**config.mk**
```make
export PLATFORM = asap7
export DESIGN_NAME = ifetch_unit
export DESIGN_NICKNAME = d
export VERILOG_FILES = /design/src/rtl/ifetch_pkg.sv /design/src/rtl/sync_fifo.sv /design/src/rtl/ifetch_unit.sv
export SDC_FILE = /design/constraint.sdc
export NUM_CORES = 1
export LEC_CHECK = 0
export BUFFER_PORTS_ARGS = -buffer_cell BUFx3_ASAP7_75t_R
export CAP_MARGIN = 20
export CORE_MARGIN = 1
export CORE_UTILIZATION = 53
export CORNER = TC
export CTS_CLUSTER_DIAMETER = 20
export DETAILED_ROUTE_END_ITERATION = 7
export PLACE_DENSITY = 0.83
export REMOVE_ABC_BUFFERS = 1
export SLEW_MARGIN = 5
export SYNTH_ARGS = -nofsm -noshare
export SYNTH_HDL_FRONTEND = slang
export SYNTH_HIERARCHICAL = 1
export SYNTH_MINIMUM_KEEP_SIZE = 0
export SYNTH_SLANG_ARGS = --single-unit
export TNS_END_PERCENT = 50
```
**constraint.sdc**
```tcl
# times in ps, capacitances in fF
create_clock -name clk -period 345 [get_ports clk]
set_input_delay 34.5 -clock clk [delete_from_list [all_inputs] [get_ports clk]]
set_output_delay 34.5 -clock clk [all_outputs]
set_load 2 [all_outputs]
```
**src/rtl/ifetch_pkg.sv**
```systemverilog
// Shared fetch-side definitions: FSM encoding and instruction-buffer entry layout.
package ifetch_pkg;

  localparam logic [0:0] RUN   = 1'b0;
  localparam logic [0:0] DRAIN = 1'b1;

  localparam int unsigned XLEN = 32;

  typedef struct packed {
    logic [XLEN-1:0] data;
    logic [XLEN-1:0] pc;
    logic            fault;
  } ibuf_entry_t;

  localparam int unsigned ENTRY_W = $bits(ibuf_entry_t);

  function automatic logic is_aligned(input logic [XLEN-1:0] addr);
    return addr[1:0] == 2'b00;
  endfunction

endpackage

```
**src/rtl/sync_fifo.sv**
```systemverilog
// Single-clock FIFO with synchronous clear; push is accepted on full only alongside a pop.
module sync_fifo #(
  parameter int unsigned WIDTH = 32,
  parameter int unsigned DEPTH = 2,
  localparam int unsigned CW = $clog2(DEPTH + 1)
) (
  input  logic             clk,
  input  logic             reset,
  input  logic             clear,
  input  logic             push,
  input  logic             pop,
  input  logic [WIDTH-1:0] wdata,
  output logic [WIDTH-1:0] rdata,
  output logic [CW-1:0]    count,
  output logic             full,
  output logic             empty
);

  localparam int unsigned PW = (DEPTH > 1) ? $clog2(DEPTH) : 1;
  localparam logic [PW-1:0] LAST = PW'(DEPTH - 1);

  logic [WIDTH-1:0] mem [DEPTH];
  logic [PW-1:0]    wr_ptr;
  logic [PW-1:0]    rd_ptr;
  logic             do_push;
  logic             do_pop;

  function automatic logic [PW-1:0] bump(input logic [PW-1:0] p);
    return (p == LAST) ? '0 : p + PW'(1);
  endfunction

  assign empty   = (count == '0);
  assign full    = (count == CW'(DEPTH));
  assign do_pop  = pop && !empty;
  assign do_push = push && (!full || do_pop);
  assign rdata   = mem[rd_ptr];

  always_ff @(posedge clk) begin
    if (do_push && !clear) mem[wr_ptr] <= wdata;
  end

  always_ff @(posedge clk or posedge reset) begin
    if (reset) begin
      wr_ptr <= '0;
      rd_ptr <= '0;
      count  <= '0;
    end else if (clear) begin
      wr_ptr <= '0;
      rd_ptr <= '0;
      count  <= '0;
    end else begin
      if (do_push) wr_ptr <= bump(wr_ptr);
      if (do_pop)  rd_ptr <= bump(rd_ptr);
      count <= count + CW'(do_push) - CW'(do_pop);
    end
  end

endmodule

```
**src/rtl/ifetch_unit.sv**
```systemverilog
// Instruction fetch: issues aligned PC reads, buffers in-order responses for decode,
// turns misaligned PCs into fault entries and drains in-flight reads after a flush.
module ifetch_unit
  import ifetch_pkg::*;
#(
  parameter int unsigned DEPTH = 2
) (
  input  logic            clk,
  input  logic            reset,
  input  logic [XLEN-1:0] pc_in,
  input  logic            pc_valid,
  output logic            pc_ready,
  output logic            imem_req_valid,
  input  logic            imem_req_ready,
  output logic [XLEN-1:0] imem_req_addr,
  input  logic            imem_rsp_valid,
  input  logic [XLEN-1:0] imem_rsp_data,
  input  logic            flush,
  output logic            inst_valid,
  input  logic            inst_ready,
  output logic [XLEN-1:0] inst_data,
  output logic [XLEN-1:0] inst_pc,
  output logic            inst_fault
);

  localparam int unsigned CW = $clog2(DEPTH + 1);
  localparam logic [CW:0] DEPTH_W = (CW + 1)'(DEPTH);

  logic [0:0]      state;
  logic [CW-1:0]   drop_cnt;
  logic [CW-1:0]   outstanding;
  logic [CW-1:0]   ibuf_count;
  logic [CW:0]     in_use;
  logic [CW-1:0]   flush_drop;
  logic            abuf_full;
  logic            abuf_empty;
  logic            ibuf_full;
  logic            ibuf_empty;
  logic [XLEN-1:0] abuf_head;
  logic            running;
  logic            req_fire;
  logic            rsp_accept;
  logic            fault_accept;
  logic            ibuf_pop;
  ibuf_entry_t     ibuf_wdata;
  ibuf_entry_t     ibuf_head;

  assign running = (state == RUN) && !reset && !flush;
  assign in_use  = {1'b0, outstanding} + {1'b0, ibuf_count};

  assign imem_req_valid = running && pc_valid && is_aligned(pc_in) && !abuf_full && (in_use < DEPTH_W);
  assign imem_req_addr  = pc_in;
  assign req_fire       = imem_req_valid && imem_req_ready;

  assign fault_accept = running && pc_valid && !is_aligned(pc_in) && (outstanding == '0) && !ibuf_full;
  assign pc_ready     = req_fire || fault_accept;

  assign rsp_accept = running && imem_rsp_valid && !abuf_empty;
  assign ibuf_pop   = inst_valid && inst_ready && !flush;

  assign ibuf_wdata = fault_accept ? '{data: '0, pc: pc_in, fault: 1'b1}
                                   : '{data: imem_rsp_data, pc: abuf_head, fault: 1'b0};

  // The address FIFO holds exactly the in-flight reads, so its occupancy is the outstanding count.
  sync_fifo #(.WIDTH(XLEN), .DEPTH(DEPTH)) u_addr_fifo (
    .clk   (clk),
    .reset (reset),
    .clear (flush),
    .push  (req_fire),
    .pop   (rsp_accept),
    .wdata (pc_in),
    .rdata (abuf_head),
    .count (outstanding),
    .full  (abuf_full),
    .empty (abuf_empty)
  );

  sync_fifo #(.WIDTH(ENTRY_W), .DEPTH(DEPTH)) u_inst_buf (
    .clk   (clk),
    .reset (reset),
    .clear (flush),
    .push  (rsp_accept || fault_accept),
    .pop   (ibuf_pop),
    .wdata (ibuf_wdata),
    .rdata (ibuf_head),
    .count (ibuf_count),
    .full  (ibuf_full),
    .empty (ibuf_empty)
  );

  assign inst_valid = !ibuf_empty;
  assign inst_data  = inst_valid ? ibuf_head.data  : '0;
  assign inst_pc    = inst_valid ? ibuf_head.pc    : '0;
  assign inst_fault = inst_valid && ibuf_head.fault;

  // A response arriving in the flush cycle is already discarded, so it is not left to drain.
  assign flush_drop = outstanding - CW'(imem_rsp_valid && (outstanding != '0));

  always_ff @(posedge clk or posedge reset) begin
    if (reset) begin
      state    <= RUN;
      drop_cnt <= '0;
    end else if (state == RUN) begin
      if (flush) begin
        drop_cnt <= flush_drop;
        state    <= (flush_drop != '0) ? DRAIN : RUN;
      end
    end else if (imem_rsp_valid && (drop_cnt != '0)) begin
      drop_cnt <= drop_cnt - CW'(1);
      if (drop_cnt == CW'(1)) state <= RUN;
    end
  end

endmodule

```
==> run metrics, run 1 <==
WL per Instance=2.422 um; grt ovf=0; register area=60.74 um2; initial core utilization=0.5377; crit-path cells=BUFx3 > INVx5 > OR3x1 > OR2x6 > INVx6 > OR2x2 > INVx2 > OR3x2 > NOR2x2 > BUFx6f > BUFx12f > OA21x2; Crit path buffers/inverters=6; max frequency=around 2.7 GHz; CTS tree=built; FF-to-FF Start=u_addr_fifo/count[0]; Hold WS=between 4 and 5 ps; GRT Util Overall=0.1214; post-route setup TNS=-1947 ps; kind of critical path=flip-flop to flip-flop; post-synth cell types=40; period utilisation layout=1.056; drt total wl=roughly 4400 um; DRT iter0 DRCs=309; Cell Pwr Density=around 11000 nW/um2; Slew headroom=0.6126; HP Start=pc_in[19]; Num CTS Buffers=25; chip width=19.49 um; reg2reg path depth=12; Final ANT Viol Nets=0; sequential area share after synthesis=0.3748; Synth Cell Area=162.1 um2; min-delay worst type=input pin to flip-flop; max incr delay on CP=64 ps; Ports=171; Worst EP arrival=447 ps; vias in the first global route=11840; Remaining DRCs=0; worst flop-to-flop path endpoint=u_inst_buf/mem[1][48]; Ys Warns=34; Max VDD drop=approximately 3700 uV; CTS root buf=BUFx4; flops & latches, synth=slightly above 200; CP delay by family, top=simple AND/OR/NAND/NOR gates; max-cap violation count=0; fillers=~1400; Die Y-Extent=19.49 um; startpoint types=flip-flop; CP required=428 ps; Multi-input gate area=84.04 um2; drt pass-1 iters=4; DP HPWL=2216 um; wire length of the first global-routing pass=about 6000 um; flop2flop setup slack=-19 ps; hold path cells=4; Skew-Pair Late Insertion Delay=96 ps; Max clock buf depth=3; CTS H-tree depth=1; crit path max fanout=18; violated checks=negative setup slack; Mean Syn Cell Area=0.1236 um2; # diodes=0; RSZ-0062 raised after global routing=true; RePlAce Congestion=around 0.54; final setup fails=199; nets=1732; final core occ=0.7009; Avg Vias per Cell=7.274; routed vias=13120; CP max stage cell=DFFASRHQNx1; min Tclk post-route=approximately 360 ps; post-synthesis cell count=roughly 1300; pins over their slew limit=0; final hold violation count=0; share of post-route cells with drive strength above 1=0.6030; largest net degree at the start of global routing=55; Fin Clk Skew=~4.6 ps; clock-pin slew on the worst setup and hold paths=15 ps; PnR worst setup slack=-19.19 ps; cell row count=64; status=finished with violations; Die ar.=379.7 um2; clock sinks=~210; WHS Endpoint=u_addr_fifo/mem[1][19]; worst slew pin tran=124.0 ps; LEAKAGE=251.3 nW; Area growth, synth to finish=30.36%; Placeable Area=301.4 um2; port bufs=170; crit end category=flip-flop
-- cell usage in the layout, fill, tap and decap left out, types with 37 or more instances in the layout --
cell type  instances
DFFHQNx1         194
BUFx6f            59
OR3x1            104
NAND2x1           71
AO21x2           117
AOI21x1           66
BUFx3            179
BUFx12f           37
BUFx2            164
AND2x2            72
OA21x2           231
INVx1            144
-- registers in the layout (all words and copies together), names as in the netlist --
signal / flops
u_inst_buf/rd_ptr: 1
u_addr_fifo/rd_ptr: 1
u_addr_fifo/mem: 64
u_inst_buf/mem: 130
state: 1
u_inst_buf/count: 2
u_addr_fifo/wr_ptr: 1
u_addr_fifo/count: 2
drop_cnt: 2
u_inst_buf/wr_ptr: 1
-- how the worst max path moves through the flow --
stage                                        to  cells past startpoint                  from  slack, ps
after global routing      u_inst_buf/mem[1][48]                     12   u_inst_buf/count[1]        -28
final                     u_inst_buf/mem[1][48]                     12  u_addr_fifo/count[0]        -19
after detailed placement  u_inst_buf/mem[0][26]                     10  u_addr_fifo/count[0]         -6
after floorplan            u_inst_buf/mem[1][0]                      9  u_addr_fifo/count[1]       -480
after CTS                              pc_ready                      7  u_addr_fifo/count[1]        -10
after global placement     u_inst_buf/mem[0][0]                     10  u_addr_fifo/count[1]         -3
-- logic make-up after synthesis --
family	after synthesis	share of synthesized area
AND/OR/NAND/NOR	369	0.2034
buffers and inverters	287	0.1310
XOR/XNOR	4	0.003959
AO/OA/AOI/OAI	443	0.2860
flip-flops	205	0.3748
other	3	0.0008097
-- Yosys cell counts (all sizes together) --
master / instances / area share
AND2: 107 / 0.058
AND3: 35 / 0.020
AND4: 2 / 0.0013
AND5: 1 / 0.00072
AO21: 137 / 0.084
AO22: 1 / 0.00081
AOI21: 66 / 0.048
AOI211: 2 / 0.0022
BUF: 134 / 0.088
DFFASRHQN: 11 / 0.026
DFFHQN: 194 / 0.35
INV: 153 / 0.043
NAND2: 104 / 0.057
NOR2: 5 / 0.0031
OA21: 231 / 0.15
OA211: 4 / 0.0029
OA31: 2 / 0.0027
OR2: 5 / 0.0032
OR3: 106 / 0.057
OR4: 3 / 0.0020
OR5: 1 / 0.00072
TIEHI: 3 / 0.00081
XOR2: 4 / 0.0040
-- routing by layer --
metal,wire length (um),GRT usage
M3,2237,0.2615
M2,1519,0.2704
M5,150,0.02783
M6,0,0
M7,3,0
M4,455,0.02655
-- worst reg2reg max path: stages (launching register included) --
cell and delay, ps:
DFFASRHQNx1 64, BUFx3 26, INVx5 7, OR3x1 38, OR2x6 34, INVx6 8
OR2x2 22, INVx2 9, OR3x2 44, NOR2x2 22, BUFx6f 23, BUFx12f 19
OA21x2 35
-- timing repair --
| item | in CTS | in global routing |
|---|---|---|
| setup buffers | 8 | 10 |
| gates cloned | 17 | 20 |
| resized for setup | 116 | 126 |
| endpoints found under the hold margin | 182 | 23 |
| pin swaps | 50 | 79 |
| endpoints found under the setup margin | 190 | 249 |
| hold buffers | 137 | 21 |
-- through the flow --
| step | cell area (um2) | worst slack (ps) | total power [mW] | std cells |
|---|---|---|---|---|
| floorplan | 148.1 | -479.5 | 1.497 | 1185 |
| detailed placement | 174.4 | -6.420 | 1.605 | 1549 |
| finish | 211.3 | -19.19 | 2.271 | 1803 |
| CTS | 199.7 | -10.26 | 2.230 | 1752 |
| global route | 211.3 | -28.32 | 2.325 | 1803 |
| global placement | 174.4 | -2.855 | 1.595 | 1549 |
-- where the power goes --
group	leakage, nW	switching [mW]	internal [mW]	total (mW)
clock network	8.06	0.251	0.326	0.576
logic	198	0.252	0.410	0.662
registers	45.4	0.105	0.928	1.03
-- area by class of cell --
cell class / instances / area share
multi-input combinational: 817 / 0.3978
sequential: 205 / 0.2875
timing repair buffer: 448 / 0.2324
inverter: 153 / 0.03347
clock buffer: 40 / 0.02857
tap: 128 / 0.01767
tie: 11 / 0.002277
clock inverter: 1 / 0.0003451
Power figures use the tool's default switching activity.
==> run 2: changes to the inputs <==
--- a/config.mk
+++ b/config.mk
@@ -5,6 +5,7 @@
 export SDC_FILE = /design/constraint.sdc
 export NUM_CORES = 1
 export LEC_CHECK = 0
+export ABC_AREA = 1
 export BUFFER_PORTS_ARGS = -buffer_cell BUFx3_ASAP7_75t_R
 export CAP_MARGIN = 20
 export CORE_MARGIN = 1
==> run 2 against run 1 <==
Net effect:
- the run still ends with negative setup slack unresolved
- critical endpoint is now u_addr_fifo/mem[0][27]
- sequential power up 22%
- synthesized cell count up 0.38%
- critical path type unchanged
- count of clock-buffer cells in the layout up 3
- non-clock buffer count down 6
- combinational power up 20%
- clock skew up 2.2 ps
- cell count up 0.94%
- total power up 17%
- maximum frequency up 0.98%
- first-iteration DRC count down 47%
- core utilization down 0.88 points
- register-to-register slack better by 4 ps
- highest routed layer is now M5
==> run metrics, run 2 <==
pins over their slew limit=0 (unchanged); Num CTS Buffers=25 (unchanged); max frequency=2.773 GHz (was 2.746 GHz); final core occ=0.6921 (was 0.7009); Final Non-Filler Cells=1820 (was 1803); most frequent CP cell=NAND2x1; Reg power frac=0.474 (was 0.455); post-synth top area share=0.3484 (was 0.3491); Die ar.=380.4 um2 (was 379.7 um2); cell taking the most area after synthesis=DFFHQNx1 (unchanged); Die Y-Extent=19.50 um (was 19.49 um); Sw Ratio=0.3043 (was 0.2674); Largest regs=u_inst_buf/mem (130), u_addr_fifo/mem (64) (unchanged); CTS root buf=BUFx4 (unchanged); max FFs per register=130 (unchanged); Synth Cell Area=162.4 um2 (was 162.1 um2); most numerous cell in the Yosys netlist=NOR2x1 (was OA21x2); Area growth, synth to finish=28.46% (was 30.36%); ranking of synthesized cells by area=DFFHQNx1 (35%), NOR2x1 (11%), OAI21x1 (10%) (was DFFHQNx1 (35%), OA21x2 (15%), AO21x2 (7.4%)); Fin Clk Skew=6.779 ps (was 4.567 ps); Worst EP arrival=449 ps (was 447 ps); grt ovf=0 (unchanged); routed vias=12100 (was 13120); final setup fails=192 (was 199); Remaining DRCs=0 (unchanged); largest family of logic cells by synthesized area=simple AND/OR/NAND/NOR gates (was compound AO/OA/AOI/OAI gates); CTS tree=built (unchanged); Synth top cells by count=NOR2x1 (207), DFFHQNx1 (194), AO21x1 (172) (was OA21x2 (231), DFFHQNx1 (194), INVx1 (145)); CTS H-tree depth=1 (unchanged); Ys Warns=34 (unchanged); Most flops, register=u_inst_buf/mem (unchanged); Hold WS=5.371 ps (was 4.355 ps); largest net degree at the start of global routing=35 (was 55); LEAKAGE=225.3 nW (was 251.3 nW); clock sinks=205 (unchanged); CP required=433 ps (was 428 ps); nets=1745 (was 1732); WL M3=1859 um (was 2237 um); kind of critical path=flip-flop to flip-flop (unchanged); crit end category=flip-flop (unchanged); period utilisation layout=1.045 (was 1.056); clock-pin slew on the worst setup and hold paths=16 ps (was 15 ps); drt total wl=3715 um (was 4366 um); Ports=171 (unchanged); Avg Vias per Cell=6.649 (was 7.274); wire length of the first global-routing pass=5407 um (was 6012 um); violated checks=negative setup slack (unchanged); PnR worst setup slack=-15.66 ps (was -19.19 ps); vias in the first global route=11300 (was 11840); startpoint types=flip-flop (unchanged); initial core utilization=0.5388 (was 0.5377); xor/xnor share of the synthesized area=0 (was 0.003959); switching pwr=0.8075 mW (was 0.6073 mW); Final ANT Viol Nets=0 (unchanged); WL per Instance=2.041 um (was 2.422 um); max-cap violation count=0 (unchanged); sequential area share after synthesis=0.3740 (was 0.3748); Simple-Gate Fraction of Synth Area=0.2970 (was 0.2034); Cell Pwr Density=12720 nW/um2 (was 10750 nW/um2); commonest non-fill, non-tap cell in the layout=BUFx3 (was OA21x2); crit path max fanout=11 (was 18); drt pass-1 iters=5 (was 4); DR WL M4=307 um (was 455 um); Mean Syn Cell Area=0.1234 um2 (was 0.1236 um2); adder and majority gate portion of the synthesized area=0 (unchanged); combinational fraction of design power=0.301 (was 0.291); # diodes=0 (unchanged); Slew headroom=0.5823 (was 0.6126); DP HPWL=2052 um (was 2216 um); post-route setup TNS=-998.4 ps (was -1947 ps); share of post-route cells with drive strength above 1=0.3972 (was 0.6030); clock group share of total power=0.226 (was 0.254); Placeable Area=301.4 um2 (unchanged); Max clock buf depth=3 (unchanged); cell row count=64 (unchanged); Max VDD drop=3718 uV (was 3662 uV); RePlAce Congestion=0.5344 (was 0.5356); min-delay worst type=input pin to async pin (was input pin to flip-flop); port bufs=170 (unchanged); Placement Setup Slack=-6.369 ps (was -6.420 ps); post-synth cell types=32 (was 40); wire length on M2=1443 um (was 1519 um); Pint=1.846 mW (was 1.664 mW); Synth Flop Type=DFFHQNx1 (unchanged); crit-path cells=INVx1 > NOR2x1 > NAND2x1 > NOR2x1 > NAND2x1 > BUFx3 > NOR2x2 > INVx2 > AOI21x1 > AND3x4 > BUFx6f > NAND2x1 > OAI21x1 (was BUFx3 > INVx5 > OR3x1 > OR2x6 > INVx6 > OR2x2 > INVx2 > OR3x2 > NOR2x2 > BUFx6f > BUFx12f > OA21x2); min Tclk post-route=360.7 ps (was 364.2 ps); max incr delay on CP=72 ps (was 64 ps); worst slew pin tran=133.7 ps (was 124.0 ps); commonest cells after routing, fill and taps aside=BUFx3 (201), NOR2x1 (194), DFFHQNx1 (194) (was OA21x2 (231), DFFHQNx1 (194), BUFx3 (179)); post-synthesis cell count=1316 (was 1311); final hold violation count=0 (unchanged); RSZ-0062 raised after global routing=true (unchanged); DRT iter0 DRCs=163 (was 309); CP max stage cell=DFFASRHQNx1 (unchanged); flops & latches, synth=205 (unchanged); chip width=19.50 um (was 19.49 um); GRT Util Overall=0.1063 (was 0.1214); Skew-Pair Late Insertion Delay=97 ps (was 96 ps); post-synthesis compound-gate area fraction=0.2185 (was 0.2860); placed cell count=1558 (was 1549); Async S/R FF share, synth=0.05366 (unchanged); status=finished with violations (unchanged)
## run 2: worst paths after layout
kind,from,end,slack (ps),cells after the start
min,reset,u_inst_buf/rd_ptr,5,5
min reg2reg,u_addr_fifo/mem[0][5],u_addr_fifo/mem[0][5],51,1
min in group clk,imem_rsp_data[4],u_inst_buf/mem[0][37],11,6
max,u_addr_fifo/count[1],u_addr_fifo/mem[0][27],-16,13
max reg2reg,u_addr_fifo/count[1],u_addr_fifo/mem[0][27],-16,13
max in group asynchronous,reset,u_addr_fifo/count[1],303,6
## run 2: worst max-delay path, delay by kind of cell (launching register included)
kind                   cells  cell delay, ps
flip-flops                 1              72
AO/OA/AOI/OAI              2              30
AND/OR/NAND/NOR            7             148
buffers and inverters      4              95
## run 2: routing by layer
layer	share of wire	GRT usage	up-vias
M1	-	-	4822
M2	0.39	0.2558	6522
M3	0.50	0.2170	649
M4	0.083	0.02063	108
M5	0.028	0.02186	0
M6	0	0	0
M7	0	0	-
## run 2: repair_timing
action                     CTS  global route
setup buffers                7            14
hold buffers               167             3
hold endpoints to repair   213             4
resized for setup           48            89
cloned                       6            21
pin swaps                    9            15
setup endpoints to repair  111           256
## run 2: cells by family (layout without fill, tap and decap cells)
family	after synthesis	count (layout)
simple gates	512	513
compound gates	351	351
buf+inv	245	612
flops	205	205
other cells	3	11
## run 2: power groups by stage
| stage | Combinational [mW] | Sequential, mW | Clock [mW] |
|---|---|---|---|
| 2_1_floorplan | 0.582 | 1.27 | 0 |
| 3_3_place_gp | 0.697 | 1.27 | 0 |
| 5_1_grt | 0.834 | 1.27 | 0.625 |
| 6_report | 0.797 | 1.26 | 0.598 |
| 4_1_cts | 0.766 | 1.26 | 0.600 |
| 3_5_place_dp | 0.708 | 1.28 | 0 |
## run 2: cell type report
type | instances | area, um2
multi-input combinational | 864 | 86.90
clock buffer | 43 | 6.357
tie | 11 | 0.4811
clock inverter | 2 | 0.1458
inverter | 125 | 5.730
tap | 128 | 3.732
sequential | 205 | 60.74
timing repair buffer | 442 | 44.53
fill | 1333 | 92.79
## run 2: per-stage QoR
step	area [um2]	power, mW
3_3_place_gp	176.2	1.972
2_1_floorplan	150.5	1.849
4_1_cts	198.8	2.621
5_1_grt	208.6	2.729
3_5_place_dp	176.2	1.987
6_report	208.6	2.653
==> run 3: changes to the inputs <==
==> constraint.sdc (replaced) <==
# times in ps, capacitances in fF
create_clock -name clk -period 330 [get_ports clk]
set_input_delay 33 -clock clk [delete_from_list [all_inputs] [get_ports clk]]
set_output_delay 33 -clock clk [all_outputs]
set_load 2 [all_outputs]
==> run 3 against run 2 <==
Net effect:
- the flow still finishes with violations (negative setup slack)
- critical path depth shrank 6
- core utilization grew 2.5 points
- via count grew 1.7%
- hold slack lost 1.1 ps
- cell count grew 1.8%
- count of clock-buffer cells in the layout shrank 1
- total power grew 4.6%
- critical path type is now flip-flop to primary output
- critical endpoint is now inst_data[14]
==> run metrics, run 3 (synthesized netlist as in run 2, its figures left out) <==
status=finished with violations (unchanged); violated checks=negative setup slack (unchanged); DP HPWL=2104 um (was 2052 um); clock-pin slew on the worst setup and hold paths=16 ps (about the same); DRT iter0 DRCs=246 (was 163); RePlAce Congestion=0.5437 (was 0.5344); RSZ-0062 raised after global routing=true (unchanged); Final Non-Filler Cells=1852 (was 1820); PnR worst setup slack=-18.87 ps (was -15.66 ps); grt ovf=0 (unchanged); Avg Vias per Cell=6.643 (was 6.649); CTS root buf=BUFx4 (unchanged); Most flops, register=u_inst_buf/mem (unchanged); final hold violation count=0 (unchanged); Worst EP arrival=316 ps (was 449 ps); Remaining DRCs=0 (unchanged); WL per Instance=2.089 um (was 2.041 um); Die Y-Extent=19.50 um (unchanged); startpoint types=flip-flop (unchanged); kind of critical path=flip-flop to primary output (was flip-flop to flip-flop); share of post-route cells with drive strength above 1=0.4136 (was 0.3972); flop2flop setup slack=-14 ps (was -16 ps); vias in the first global route=11660 (was 11300); pins over their slew limit=0 (unchanged); period utilisation layout=1.057; GR Layer Usage M2=0.2639 (was 0.2558); worst flop-to-flop path endpoint=u_inst_buf/mem[0][50] (was u_addr_fifo/mem[0][27]); Num CTS Buffers=25 (unchanged); Largest regs=u_inst_buf/mem (130), u_addr_fifo/mem (64) (unchanged); Ports=171 (unchanged); Placeable Area=301.4 um2 (unchanged); final core occ=0.7176 (was 0.6921); min Tclk post-route=348.9 ps; Skew-Pair Late Insertion Delay=97 ps (about the same); commonest cells after routing, fill and taps aside=DFFHQNx1 (194), BUFx3 (187), BUFx2 (183) (was BUFx3 (201), NOR2x1 (194), DFFHQNx1 (194)); CP max stage cell=DFFASRHQNx1 (unchanged); reg2reg path depth=12 (was 13); wire length of the first global-routing pass=5799 um (was 5407 um); Slew headroom=0.5315 (was 0.5823); Area growth, synth to finish=33.18% (was 28.46%); Die ar.=380.4 um2 (unchanged); commonest non-fill, non-tap cell in the layout=DFFHQNx1 (was BUFx3); GRT Util Overall=0.1156 (was 0.1063); post-route setup TNS=-1402 ps (was -998.4 ps); largest net degree at the start of global routing=35 (unchanged); cell row count=64 (unchanged); clock sinks=205 (unchanged); gr busiest metal=M2 (unchanged); drt total wl=3869 um (was 3715 um); final setup fails=171 (was 192); initial core utilization=0.5388 (unchanged); max FFs per register=130 (unchanged); Max VDD drop=4182 uV (was 3718 uV); M3 usage=0.2466 (was 0.2170); Fin Clk Skew=7.171 ps (was 6.779 ps); worst slew pin tran=149.9 ps (was 133.7 ps); LEAKAGE=245.3 nW (was 225.3 nW); CTS tree=built (unchanged); Placement Setup Slack=-8.910 ps (was -6.369 ps); Cell Pwr Density=12840 nW/um2 (was 12720 nW/um2); Max clock buf depth=3 (unchanged); port bufs=170 (unchanged); Final ANT Viol Nets=0 (unchanged); crit end category=primary output (was flip-flop); nets=1778 (was 1745); M4 GRT Util=0.02543 (was 0.02063); max incr delay on CP=60 ps (was 72 ps); FF-to-FF Start=u_inst_buf/count[0] (was u_addr_fifo/count[1]); placed cell count=1578 (was 1558); min-delay worst type=input pin to async pin (unchanged); CTS H-tree depth=1 (unchanged); CP required=297 ps (was 433 ps); chip width=19.50 um (unchanged); crit path max fanout=8 (was 11); routed vias=12300 (was 12100); crit-path cells=BUFx6f > AND2x2 > INVx6 > BUFx3 > BUFx6f > AND2x2 > BUFx3 (was INVx1 > NOR2x1 > NAND2x1 > NOR2x1 > NAND2x1 > BUFx3 > NOR2x2 > INVx2 > AOI21x1 > AND3x4 > BUFx6f > NAND2x1 > OAI21x1); # diodes=0 (unchanged); drt pass-1 iters=4 (was 5); max-cap violation count=0 (unchanged); max frequency=2.866 GHz
==> run 3: routing by layer <==
layer | part of all wire | wire length (um)
M7 | 0 | 0
M3 | 0.51 | 1987
M2 | 0.38 | 1452
M5 | 0.031 | 119
M6 | 0 | 0
M4 | 0.080 | 309
==> run 3: timing repair <==
action,CTS,global route
setup buffers,12,15
gates resized for setup,137,106
hold endpoints to repair,213,2
setup endpoints to repair,123,212
hold buffers,170,2
gates cloned,22,10
pin swaps,28,18
==> run 3: cell type report <==
class	count	area [um2]
multi-input combinational	863	88.24
fill	1220	85.12
sequential	205	60.74
timing repair buffer	476	51.53
inverter	125	5.715
clock buffer	42	5.657
tap	128	3.732
tie	11	0.4811
clock inverter	2	0.1895
==> run 3: critical path: cells and delay by family, from the launching register on <==
kind | cells | cell delay (ps)
DFF | 1 | 60
buffers and inverters | 5 | 103
and+or+nand+nor | 2 | 49
==> run 3: power breakdown <==
part           total [mW]  switching (mW)  internal [mW]  leakage [nW]
clock network       0.572           0.263          0.309          7.41
logic               0.876           0.410          0.465           193
registers            1.33           0.196           1.13          44.8
==> run 3: worst max-delay path by stage <==
stage / startpoint / to / slack, ps / depth (start not counted)
2_1_floorplan: u_inst_buf/count[0] / u_inst_buf/wr_ptr / -692 / 7
3_3_place_gp: u_inst_buf/count[0] / u_inst_buf/mem[0][3] / -3 / 13
3_5_place_dp: u_inst_buf/count[0] / u_inst_buf/mem[0][32] / -9 / 13
4_1_cts: u_addr_fifo/count[1] / pc_ready / -20 / 9
5_1_grt: u_addr_fifo/count[1] / pc_ready / -34 / 9
6_report: u_inst_buf/count[0] / inst_data[14] / -19 / 7
==> run 3: per-stage QoR <==
stage               hold WS, ps  cell area, um2  total power [mW]
finish                    4.309           216.3             2.777
global route             0.6019           216.3             2.854
CTS                      0.4559           208.3             2.726
detailed placement        48.88           177.9             2.084
global placement          48.97           177.9             2.067
floorplan                 20.45           150.5             1.933
